<file path="config.mk">
export PLATFORM = asap7
export DESIGN_NAME = dly_sel_ctrl
export DESIGN_NICKNAME = d
export VERILOG_FILES = /design/src/rtl/dly_pkg.sv /design/src/rtl/dly_tap_cnt.sv /design/src/rtl/dly_sel_ctrl.sv
export SDC_FILE = /design/constraint.sdc
export NUM_CORES = 1
export LEC_CHECK = 0
export BUFFER_PORTS_ARGS = -buffer_cell BUFx2_ASAP7_75t_R
export CAP_MARGIN = 20
export CORE_MARGIN = 1
export CORE_UTILIZATION = 59
export CORNER = BC
export CTS_CLUSTER_DIAMETER = 25
export DETAILED_ROUTE_END_ITERATION = 6
export PLACE_DENSITY = 0.91
export SKIP_CTS_REPAIR_TIMING = 1
export SLEW_MARGIN = 40
export SYNTH_ARGS = -nofsm -noshare
export SYNTH_HDL_FRONTEND = slang
export SYNTH_SLANG_ARGS = --single-unit
</file>
<file path="constraint.sdc">
# times in ps, capacitances in fF
create_clock -name CLK -period 280 [get_ports CLK]
set_clock_uncertainty 10 [all_clocks]
set_input_delay 28 -clock CLK [delete_from_list [all_inputs] [get_ports CLK]]
set_output_delay 28 -clock CLK [all_outputs]
set_load 5 [all_outputs]
</file>
<file path="src/rtl/dly_pkg.sv">
// -----------------------------------------------------------------------------
// dly_pkg
// Shared definitions for the delay-line select controller.
//   - Layout of each channel's 3-bit control field on DLY_CNTRL.
//   - Helper functions for the tap range and for parameter legality checks.
// -----------------------------------------------------------------------------
package dly_pkg;

    // Width of one channel's control field and the bit positions inside it.
    localparam int CNTRL_W      = 3;
    localparam int CNTRL_LOAD   = 2;
    localparam int CNTRL_ADJ    = 1;
    localparam int CNTRL_INCDEC = 0;

    // Largest value a tap counter of the given width can hold.
    function automatic int max_tap(input int tap_w);
        return (1 << tap_w) - 1;
    endfunction

    // True when a parameter set describes a legal controller.
    function automatic bit params_ok(input int num_dly, input int addr_w,
                                     input int tap_w, input int init_tap);
        return (num_dly >= 1) && (num_dly <= 32) &&
               (num_dly <= (1 << addr_w)) &&
               (tap_w >= 1) && (tap_w <= 30) &&
               (init_tap >= 0) && (init_tap <= max_tap(tap_w));
    endfunction

endpackage

</file>
<file path="src/rtl/dly_tap_cnt.sv">
// -----------------------------------------------------------------------------
// dly_tap_cnt
// Shadow tap counter for one delay channel. Loads a value or steps by one,
// saturating at 0 and MAX_TAP; all outputs are registered.
//   clk       in   clock, rising edge
//   rst_n     in   synchronous active-low reset
//   sel       in   this channel is addressed this cycle
//   load      in   load request (has priority over step)
//   step      in   qualified adjust request (one cycle per rising edge)
//   incdec    in   1 = increment, 0 = decrement
//   load_val  in   value taken on load
//   tap       out  current shadow tap value
//   step_done out  one-cycle pulse: a step was applied
//   sat       out  one-cycle pulse: a step was blocked by saturation
// -----------------------------------------------------------------------------
module dly_tap_cnt
    import dly_pkg::*;
#(
    parameter int TAP_W    = 6,
    parameter int INIT_TAP = 0
) (
    input  logic             clk,
    input  logic             rst_n,
    input  logic             sel,
    input  logic             load,
    input  logic             step,
    input  logic             incdec,
    input  logic [TAP_W-1:0] load_val,
    output logic [TAP_W-1:0] tap,
    output logic             step_done,
    output logic             sat
);

    localparam logic [TAP_W-1:0] MAX_TAP = TAP_W'(max_tap(TAP_W));

    // NOTE: reset is tested inside the clocked block, so it is synchronous and
    // only takes effect on a rising clock edge.
    always_ff @(posedge clk) begin
        if (!rst_n) begin
            tap       <= TAP_W'(INIT_TAP);
            step_done <= 1'b0;
            sat       <= 1'b0;
        end else begin
            // NOTE: non-blocking assignments throughout the clocked logic, so
            // every register samples pre-edge values regardless of order.
            step_done <= 1'b0;
            sat       <= 1'b0;
            if (sel && load) begin
                tap <= load_val;
            end else if (sel && step) begin
                if (incdec) begin
                    if (tap != MAX_TAP) begin
                        tap       <= tap + 1'b1;
                        step_done <= 1'b1;
                    end else begin
                        sat <= 1'b1;
                    end
                end else begin
                    if (tap != '0) begin
                        tap       <= tap - 1'b1;
                        step_done <= 1'b1;
                    end else begin
                        sat <= 1'b1;
                    end
                end
            end
        end
    end

endmodule

</file>
<file path="src/rtl/dly_sel_ctrl.sv">
// -----------------------------------------------------------------------------
// dly_sel_ctrl
// Registered delay-line select controller. Decodes one shared
// {load, adjust, incdec} command onto NUM_DLY per-channel control fields,
// edge-qualifies adjust requests and keeps a saturating shadow tap per channel.
//   CLK            in   clock, rising edge
//   RESET          in   synchronous active-low reset
//   DLY_LOAD       in   load request, level
//   DLY_ADJ        in   adjust request, acts on rising edge
//   DLY_INCDEC     in   1 = increment, 0 = decrement
//   DLY_ADDR       in   target channel
//   DLY_LOAD_VAL   in   value loaded into the shadow tap
//   DLY_CNTRL      out  channel k at [3k+2:3k] = {load, adj, incdec}
//   DLY_TAP_VALUE  out  channel k tap at [TAP_W*k +: TAP_W]
//   DLY_SAT        out  one-cycle pulse: adjust blocked by saturation
//   DLY_ADDR_ERR   out  one-cycle pulse: request to an out-of-range channel
// -----------------------------------------------------------------------------
module dly_sel_ctrl
    import dly_pkg::*;
#(
    parameter int NUM_DLY  = 20,
    parameter int ADDR_W   = 5,
    parameter int TAP_W    = 6,
    parameter int INIT_TAP = 0
) (
    input  logic                       CLK,
    input  logic                       RESET,
    input  logic                       DLY_LOAD,
    input  logic                       DLY_ADJ,
    input  logic                       DLY_INCDEC,
    input  logic [ADDR_W-1:0]          DLY_ADDR,
    input  logic [TAP_W-1:0]           DLY_LOAD_VAL,
    output logic [CNTRL_W*NUM_DLY-1:0] DLY_CNTRL,
    output logic [TAP_W*NUM_DLY-1:0]   DLY_TAP_VALUE,
    output logic                       DLY_SAT,
    output logic                       DLY_ADDR_ERR
);

    if (!params_ok(NUM_DLY, ADDR_W, TAP_W, INIT_TAP)) begin : g_param_err
        $error("dly_sel_ctrl: illegal NUM_DLY/ADDR_W/TAP_W/INIT_TAP combination");
    end

    logic               adj_q;
    logic               adj_edge;
    logic               addr_valid;
    logic               addr_err_q;
    logic [NUM_DLY-1:0] sel;
    logic [NUM_DLY-1:0] load_q;
    logic [NUM_DLY-1:0] incdec_q;
    logic [NUM_DLY-1:0] step_done;
    logic [NUM_DLY-1:0] sat;

    // The edge is consumed on every cycle, whatever the address or load, so a
    // level held across an address change never steps the new channel.
    always_comb begin
        adj_edge   = DLY_ADJ & ~adj_q;
        addr_valid = 32'(DLY_ADDR) < NUM_DLY;
    end

    always_ff @(posedge CLK) begin
        if (!RESET) begin
            adj_q      <= 1'b0;
            addr_err_q <= 1'b0;
            load_q     <= '0;
            incdec_q   <= '0;
        end else begin
            adj_q      <= DLY_ADJ;
            addr_err_q <= ~addr_valid & (DLY_LOAD | adj_edge);
            load_q     <= sel & {NUM_DLY{DLY_LOAD}};
            incdec_q   <= sel & {NUM_DLY{DLY_INCDEC}};
        end
    end

    for (genvar k = 0; k < NUM_DLY; k++) begin : g_chan
        assign sel[k] = addr_valid && (DLY_ADDR == ADDR_W'(k));

        dly_tap_cnt #(
            .TAP_W    (TAP_W),
            .INIT_TAP (INIT_TAP)
        ) u_tap_cnt (
            .clk       (CLK),
            .rst_n     (RESET),
            .sel       (sel[k]),
            .load      (DLY_LOAD),
            .step      (adj_edge),
            .incdec    (DLY_INCDEC),
            .load_val  (DLY_LOAD_VAL),
            .tap       (DLY_TAP_VALUE[TAP_W*k +: TAP_W]),
            .step_done (step_done[k]),
            .sat       (sat[k])
        );

        // The adj bit comes straight from the counter so it only pulses when
        // a step was actually applied (not on a load or a saturated request).
        assign DLY_CNTRL[CNTRL_W*k + CNTRL_LOAD]   = load_q[k];
        assign DLY_CNTRL[CNTRL_W*k + CNTRL_ADJ]    = step_done[k];
        assign DLY_CNTRL[CNTRL_W*k + CNTRL_INCDEC] = incdec_q[k];
    end

    // Only the addressed counter can flag saturation, so the OR is one-hot.
    assign DLY_SAT      = |sat;
    assign DLY_ADDR_ERR = addr_err_q;

endmodule

</file>
Yosys cells after proc, flatten, opt, wreduce, memory -nomap -nowiden
Index checks and enable logic that the tools add are counted.
{ "word_totals": {"reg_bits": 202, "output_inout_bits": 182} }
{ "classes": {"n_bitwise": 28, "mux": 220, "n_eq_ne": 59, "n_addsub": 40, "magnitude_cmp": 1, "n_reduce_logical": 162} }
{ "op_table": {"columns": ["op", "count"], "rows": [
  ["$mux W6", 100],
  ["$add A6 B1 Y6 const B", 20],
  ["$mux W1", 120],
  ["$ne A6 B6 Y1 const B", 20],
  ["$reduce_bool A6 Y1", 20],
  ["$sub A6 B1 Y6 const B", 20],
  ["$logic_and A1 B1 Y1", 60],
  ["$ne A3 B1 Y1 const B", 20],
  ["$reduce_and A3 Y1", 20],
  ["$reduce_bool A3 Y1", 20],
  ["$reduce_or A3 Y1", 20],
  ["$and A20 B20 Y20", 2],
  ["$eq A5 B4 Y1 const B", 8],
  ["$reduce_bool A2 Y1", 20],
  ["$not A1 Y1", 23],
  ["$eq A5 B3 Y1 const B", 4],
  ["$eq A5 B5 Y1 const B", 4],
  ["$reduce_or A20 Y1", 1],
  ["$eq A5 B2 Y1 const B", 2],
  ["$eq A5 B1 Y1 const B", 1],
  ["$logic_not A5 Y1", 1],
  ["$lt A5 B5 Y1 const B", 1],
  ["$and A1 B1 Y1", 2],
  ["$or A1 B1 Y1", 1]
]} }

Depth between registers and ports, before layout
Gate-level depths: netlist of the first run.
{ "logic_depth": {"ltp_word": 5, "depth_mapped": 9, "mapped_depth_nobuf": 7} }

By module
A second synthesis of the first run with hierarchy kept.
{ "hier_totals": {"hier_cells": 1846, "area_unflattened_um2": 217.577} }
{ "by_module_without_submodules": {"columns": ["mod", "area_per_inst_um2", "cells_per_inst", "n_inst"], "rows": [
  ["dly_tap_cnt", 9.710, 83, 20],
  ["dly_sel_ctrl", 23.372, 186, 1]
]} }

Worst setup path before layout of the first run
Ideal clock, no wire load.
{ "synth_timing": {"kind": "register -> register", "from": "reg g_chan[12].u_tap_cnt.tap[3]", "to": "reg g_chan[12].u_tap_cnt.tap[3]", "required_ps": 263.0, "setup_ps": 7.0, "path_slack_ps": 55.8, "n_path_buf": 0, "period_less_slack_ps": 224.2, "path_stages_with_launch": 7, "t_arrival_ps": 207.2, "path_cell_list": "DFFHQNx1 > INVx1 > AND5x2 > AOI211x1 > AND2x2 > AO32x1 > AO21x2"} }
{ "synth_between": {"elab_chain_len": 5} }
{ "synth_rtl": {"columns": ["element", "line_no", "text"], "rows": [
  ["start, declared", "dly_tap_cnt.sv:29", "output logic [TAP_W-1:0] tap,"],
  ["start signal, assigned", "dly_tap_cnt.sv:40", "tap <= TAP_W'(INIT_TAP);"],
  ["start signal, assigned", "dly_tap_cnt.sv:49", "tap <= load_val;"],
  ["start signal, assigned", "dly_tap_cnt.sv:53", "tap <= tap + 1'b1;"],
  ["$sub A6 B1 Y6 or $add A6 B1 Y6 (tied branches)", "dly_tap_cnt.sv:60, dly_tap_cnt.sv:53", null],
  ["$mux W6 (on tied branches)", "dly_tap_cnt.sv:59, dly_tap_cnt.sv:52", null],
  ["$mux W6", "dly_tap_cnt.sv:51", "if (incdec) begin"],
  ["$mux W6", "dly_tap_cnt.sv:50", "end else if (sel && step) begin"],
  ["$mux W6", "dly_tap_cnt.sv:48", "if (sel && load) begin"]
]} }
Several ways; a longest one is shown, not always the timed one. The select of a mux whose other input is x is not followed.
A chain may end at the register's enable or synchronous reset.

Final worst setup path of the first run
{ "layout_timing": {"from": "reg g_chan[13].u_tap_cnt.sat", "to": "out DLY_SAT"} }
{ "layout_between": {"elab_chain_len": 1} }
{ "layout_rtl": {"columns": ["element", "line_no", "text"], "rows": [
  ["start, declared", "dly_tap_cnt.sv:31", "output logic sat"],
  ["start signal, assigned", "dly_tap_cnt.sv:42", "sat <= 1'b0;"],
  ["start signal, assigned", "dly_tap_cnt.sv:47", "sat <= 1'b0;"],
  ["start signal, assigned", "dly_tap_cnt.sv:56", "sat <= 1'b1;"],
  ["$reduce_or A20 Y1", "dly_sel_ctrl.sv:101", "assign DLY_SAT = |sat;"],
  ["end, declared", "dly_sel_ctrl.sv:35", "output logic DLY_SAT,"]
]} }
No other way between the ends.

==> flow_metrics.py, run 1 <==
metrics = {
    "worst_setup_path": {
        "critPathKind": "reg2out",
        "path_cells": "AND4x1, AND5x1, AND5x1, NAND2x1, BUFx2",
        "startpoint": "g_chan[13].u_tap_cnt.sat$_SDFF_PP0_",
        "reg2reg_depth": 6,
        "slowest_delay_ps": 37,
        "r2r_end": "g_chan[11].u_tap_cnt.tap[4]$_SDFFE_PN0P_",
        "r2r_start": "adj_q$_SDFF_PN0_",
        "worst_setup_path_start_kind": "flip-flop",
        "cp.arrival_ps": 224,
        "rrSetupSlack_ps": 45,
        "path_max_fanout": 1,
        "worst_path_max_delay_cell": "DFFHQNx1",
        "crit_path_end_kind": "output pin",
        "required_ps": 242,
        "path_common_cell": "AND5x1",
    },
    "clock_network": {
        "clockRootBuffer": "BUFx4",
        "cts.sinks": 202,
        "cts_tree": "done",
        "clockBufferDepth": 3,
        "cts.clk_slew.worst_paths_ps": 13,
        "cts_buffers": 24,
        "cts.htree.levels": 1,
        "clkLatencyLatePin_ps": 73,
    },
    "sta": {
        "setup_viol": 0,
        "final_hold_viol_count": 0,
        "finalCriticalPeriod_ps": 262,
        "slew_headroom_pct": 68.7,
        "worstMarginPinSlew_ps": 100,
        "grt_setup_unrepaired": "false",
        "hold_ws_ps": 1.73,
        "maxClockFrequency_mhz": 3810,
        "min_period_over_period_pct": 93.7,
        "slew_viol_final": 0,
        "final.setup.tns_ps": 0,
    },
    "placement": {
        "dpl.cell_count": 1758,
        "dp_hpwl_microns": 3290,
        "place_area_sq_um": 196,
        "place_congestion": 0.630,
        "io_buffers": 197,
    },
    "routing": {
        "routedWlPerCell_microns": 2.54,
        "first_pass_iters": 4,
        "drt_iter0_drc": 500,
        "drt_wl_total_microns": 4620,
        "viasPerCell": 8.32,
        "dr_total_vias": 15200,
        "ant_nets": 0,
        "drc": 0,
    },
    "final_layout": {
        "drive_gt1_share_pct": 36.2,
        "stdcell_count": 1821,
        "diodes": 0,
        "fin_area_sq_um": 204,
        "syn2layout_area_growth_pct": 10.7,
        "nNetsFinal": 1711,
        "num-fill-cells": 1463,
    },
    "die": {
        "initial_utilization_pct": 59.6,
        "core_area_sq_um": 310,
        "fp.dieH_microns": 19.7,
        "num_io_pins": 198,
        "die_area_sq_um": 388,
        "die_x_microns": 19.7,
        "rows": 65,
    },
    "pwr": {
        "power.internal_uw": 1840,
        "clockPowerShare_pct": 39.7,
        "switching_power_uw": 620,
        "power.density_nw_per_um2": 12000,
        "power.total_uw": 2460,
        "peakVddDrop_mv": 5.75,
        "swShare_pct": 25.3,
        "combinationalPowerShare_pct": 14.5,
        "p_leak_uw": 0.144,
        "power_frac_seq_pct": 45.8,
    },
    "hold_path": {
        "min_from": "DLY_LOAD",
        "holdPathStages": 3,
        "holdCritPathClass": "in2reg",
        "hold_end": "load_q[18]$_SDFF_PN0_",
    },
    "grt": {
        "grt_pass1_vias": 13200,
        "grt_pass1_wl_microns": 6870,
        "grtUsagem2_pct": 30.7,
        "grt_max_degree": 125,
        "grt.busiest_layer": "M2",
        "use_m4_pct": 4.31,
        "grt_use_m3_pct": 28.2,
        "grt_usage_pct": 13.6,
        "grt_overflow": 0,
    },
    "synth": {
        "synth_top_area_share_pct": 31.9,
        "synth_commonest_cells": "INVx1 (216), DFFHQNx1 (202), AND3x1 (128), BUFx2 (110), NOR2x1 (96)",
        "synth_warnings": 1,
        "synth.area.top_cells": "DFFHQNx1 (32%), XNOR2x2 (7.6%), AND3x1 (6.1%)",
        "synth.most_common_cell": "INVx1",
        "synthArstFlopShare_pct": 0,
        "yosysSeqAreaShare_pct": 31.9,
        "ys_types": 42,
        "avgSynthCellArea_sq_um": 0.121,
        "yosysTopAreaCell": "DFFHQNx1",
        "synthCells": 1526,
        "synth_area_sq_um": 185,
        "ys_ff_latch": 202,
        "ys.flop_type": "DFFHQNx1",
        "synth_fp_nets": 1562,
    },
    "outcome": {
        "status": "complete, no violations",
    },
    "job": {
        "drv_cap": 0,
    },
}
## metal layers
metal / vias up / wire [microns]
M7: - / 0
M6: 0 / 4
M5: 4 / 145
M4: 173 / 768
M3: 1512 / 2270
M2: 7900 / 1430
M1: 5570 / -
## kinds of logic after synthesis
| family | after synthesis | share of synthesized area (%) |
|---|---|---|
| and+or+nand+nor | 559 | 28.8 |
| adders and majority gates | 20 | 2.21 |
| AOI/OAI and AO/OA | 304 | 18.2 |
| DFF | 202 | 31.9 |
| xor gates and xnor gates | 97 | 8.44 |
| buffers and inverters | 344 | 10.4 |
## layout make-up
type	count	area, sq um	share of cell area [%]
Clock buffer	39	6.23	3.04
Inverter	218	9.58	4.68
Timing Repair Buffer	249	19.3	9.43
Tap cell	130	3.79	1.85
Sequential cell	202	58.9	28.8
Clock inverter	3	0.248	0.121
Multi-Input combinational cell	980	106	52.1
## worst max-delay path by stage
stage                                                          end  slack (ps)
final                                                      DLY_SAT          18
after CTS                                                  DLY_SAT          17
after global placement     g_chan[9].u_tap_cnt.tap[4]$_SDFFE_PN0P_          37
after global routing                                       DLY_SAT          11
after floorplan           g_chan[12].u_tap_cnt.tap[3]$_SDFFE_PN0P_          56
after detailed placement  g_chan[11].u_tap_cnt.tap[3]$_SDFFE_PN0P_          34
## stage by stage
| step | utilization, % | setup slack [ps] |
|---|---|---|
| 5_1_grt | 66.0 | 10.7 |
| 2_1_floorplan | - | 55.8 |
| 3_3_place_gp | 63.4 | 37.0 |
| 3_5_place_dp | 63.4 | 33.9 |
| 4_1_cts | 65.5 | 17.3 |
| 6_report | 66.0 | 17.7 |
## power groups by stage
stage	Clock, uW	Sequential [uW]	Combinational [uW]
finish	976	1120	356
global placement	0	1160	340
detailed placement	0	1160	343
floorplan	0	1160	298
CTS	975	1120	344
global route	1010	1120	365
## worst max-delay path, delay by kind of cell (launching register included)
kind                   cells  cell delay (ps)
AND/OR/NAND/NOR            4               92
flip-flops                 1               37
buffers and inverters      1               21
## flip-flops by register name (all words and copies together), names as in the netlist
name,flops
incdec_q,20
g_chan.u_tap_cnt.sat,20
g_chan.u_tap_cnt.step_done,20
load_q,20
g_chan.u_tap_cnt.tap,120
DLY_ADDR_ERR,1
adj_q,1
## placed cells by master, fill, tap and decap left out, drive strengths merged
cell and count:
NAND2 35, NAND3 6, AND3 128, AND5 17, NOR3 5, XOR2 8, OA211 16, OR5 11
INV 221, OR2 10, OR4 55, NOR2 97, AOI211 5, AOI21 11, AND2 96, AND4 78
FA 20, AO21 51, DFFHQN 202, XNOR2 89, OAI21 7, AO32 95, OA21 91, AO221 10
AOI22 3, OAI22 1, AO222 2, OR3 21, OA22 1, AO22 11, BUF 288
(Power assumes the default switching activity.)
==> run 2, diff against run 1 <==
--- a/config.mk
+++ b/config.mk
@@ -7,12 +7,14 @@
 export LEC_CHECK = 0
 export BUFFER_PORTS_ARGS = -buffer_cell BUFx2_ASAP7_75t_R
 export CAP_MARGIN = 20
+export CELL_PAD_IN_SITES_DETAIL_PLACEMENT = 1
+export CELL_PAD_IN_SITES_GLOBAL_PLACEMENT = 2
 export CORE_MARGIN = 1
-export CORE_UTILIZATION = 59
+export CORE_UTILIZATION = 38
 export CORNER = BC
 export CTS_CLUSTER_DIAMETER = 25
 export DETAILED_ROUTE_END_ITERATION = 6
-export PLACE_DENSITY = 0.91
+export PLACE_DENSITY_LB_ADDON = 0.1
 export SKIP_CTS_REPAIR_TIMING = 1
 export SLEW_MARGIN = 40
 export SYNTH_ARGS = -nofsm -noshare
==> run 2 against run 1 <==
Net effect:
- non-clock buffer count is the same
- utilization shrank 23 points
- critical path type unchanged
- combinational power grew 3%
- clock power shrank 3.1%
- critical path depth is the same
- wire length grew 19%
==> flow_metrics.py, run 2 (synthesis results as in run 1) <==
metrics = {
    "outcome": {
        "status": "complete, no violations",
    },
    "hold_path": {
        "holdPathStages": 3,
        "holdCritPathClass": "in2reg",
        "min_from": "DLY_LOAD_VAL[0]",
        "hold_end": "g_chan[15].u_tap_cnt.tap[0]$_SDFFE_PN0P_",
    },
    "sta": {
        "min_period_over_period_pct": 92.0,
        "final_hold_viol_count": 0,
        "grt_setup_unrepaired": "false",
        "maxClockFrequency_mhz": 3880,
        "worstMarginPinSlew_ps": 111,
        "hold_ws_ps": 1.20,
        "finalCriticalPeriod_ps": 257,
        "setup_viol": 0,
        "slew_headroom_pct": 65.5,
        "final.setup.tns_ps": 0,
        "slew_viol_final": 0,
    },
    "routing": {
        "dr_total_vias": 14900,
        "viasPerCell": 8.15,
        "drc": 0,
        "first_pass_iters": 3,
        "drt_wl_total_microns": 5480,
        "routedWlPerCell_microns": 2.98,
        "ant_nets": 0,
        "drt_iter0_drc": 402,
    },
    "worst_setup_path": {
        "path_common_cell": "AND5x1",
        "path_max_fanout": 1,
        "worst_setup_path_start_kind": "flip-flop",
        "r2r_end": "g_chan[17].u_tap_cnt.tap[5]$_SDFFE_PN0P_",
        "critPathKind": "reg2out",
        "required_ps": 242,
        "reg2reg_depth": 6,
        "r2r_start": "adj_q$_SDFF_PN0_",
        "path_cells": "AND4x1, AND5x1, AND5x1, NAND2x1, BUFx2",
        "worst_path_max_delay_cell": "DFFHQNx1",
        "crit_path_end_kind": "output pin",
        "cp.arrival_ps": 219,
        "rrSetupSlack_ps": 46,
        "slowest_delay_ps": 39,
    },
    "die": {
        "die_area_sq_um": 578,
        "core_area_sq_um": 481,
        "fp.dieH_microns": 24.0,
        "initial_utilization_pct": 38.4,
        "die_x_microns": 24.0,
        "num_io_pins": 198,
        "rows": 81,
    },
    "placement": {
        "dp_hpwl_microns": 3870,
        "io_buffers": 197,
        "place_congestion": 0.574,
    },
    "clock_network": {
        "cts.clk_slew.worst_paths_ps": 14,
        "clockRootBuffer": "BUFx8",
        "cts_tree": "done",
        "clockBufferDepth": 3,
        "clkLatencyLatePin_ps": 66,
        "cts_buffers": 14,
        "cts.sinks": 202,
        "cts.htree.levels": 1,
    },
    "grt": {
        "grt_max_degree": 51,
        "grt_pass1_vias": 13400,
        "grt_overflow": 0,
        "grt_pass1_wl_microns": 8030,
        "grt_usage_pct": 10.9,
    },
    "final_layout": {
        "diodes": 0,
        "drive_gt1_share_pct": 35.5,
        "nNetsFinal": 1701,
        "top_register": "g_chan.u_tap_cnt.tap",
        "layout_common_cells": "INVx1 (216), BUFx2 (206), DFFHQNx1 (202), AND3x1 (128), NOR2x1 (96)",
        "final_util_pct": 42.6,
        "mostFrequentLayoutCell": "INVx1",
        "syn2layout_area_growth_pct": 10.9,
        "largest_reg_flops": 120,
    },
    "pwr": {
        "peakVddDrop_mv": 9.51,
        "power.density_nw_per_um2": 11900,
        "p_leak_uw": 0.144,
    },
    "job": {
        "drv_cap": 0,
    },
}
[run 2: where the power goes]
part	total, uW	internal (uW)	switching [uW]
Sequential	1120	1100	14.7
Clock	946	521	425
Combinational	366	165	201
Total	2430	1790	641
[run 2: final cells by class]
type,count,area (sq um)
Clock buffer,23,5.38
Sequential cell,202,58.9
Tap cell,162,4.72
Timing Repair Buffer,249,19.5
Inverter,218,9.58
Multi-Input combinational cell,980,106
Fill cell,3076,276
Clock inverter,1,0.321
[run 2: through the flow]
stage          total power [uW]  instances  area (sq um)  setup slack (ps)
3_5_place_dp               1520       1801           198              27.5
3_3_place_gp               1520       1801           198              28.4
2_1_floorplan              1450       1526           185              55.8
5_1_grt                    2490       1835           205              15.6
6_report                   2430       1835           205              22.5
4_1_cts                    2440       1825           204              19.6
[run 2: worst max-delay path: cells and delay by family (launching register included)]
family,cells,cell delay (ps)
flops,1,39
simple gates,4,95
buf+inv,1,21
[run 2: layer usage]
layer	up-vias	global-route usage (%)	wire length [microns]
M1	5543	-	-
M2	8482	27.4	2350
M3	799	21.5	2570
M4	123	2.55	442
M5	0	1.79	119
M6	0	0	0
M7	-	0	0
[run 2: worst max-delay path by stage]
| stage | from | end | slack (ps) | cells past startpoint |
|---|---|---|---|---|
| 6_report | g_chan[13].u_tap_cnt.sat$_SDFF_PP0_ | DLY_SAT | 23 | 5 |
| 5_1_grt | g_chan[13].u_tap_cnt.sat$_SDFF_PP0_ | DLY_SAT | 16 | 5 |
| 4_1_cts | g_chan[13].u_tap_cnt.sat$_SDFF_PP0_ | DLY_SAT | 20 | 5 |
| 3_5_place_dp | DLY_INCDEC | g_chan[14].u_tap_cnt.tap[5]$_SDFFE_PN0P_ | 28 | 8 |
| 3_3_place_gp | DLY_INCDEC | g_chan[14].u_tap_cnt.tap[5]$_SDFFE_PN0P_ | 28 | 8 |
| 2_1_floorplan | g_chan[12].u_tap_cnt.tap[3]$_SDFFE_PN0P_ | g_chan[12].u_tap_cnt.tap[3]$_SDFFE_PN0P_ | 56 | 6 |
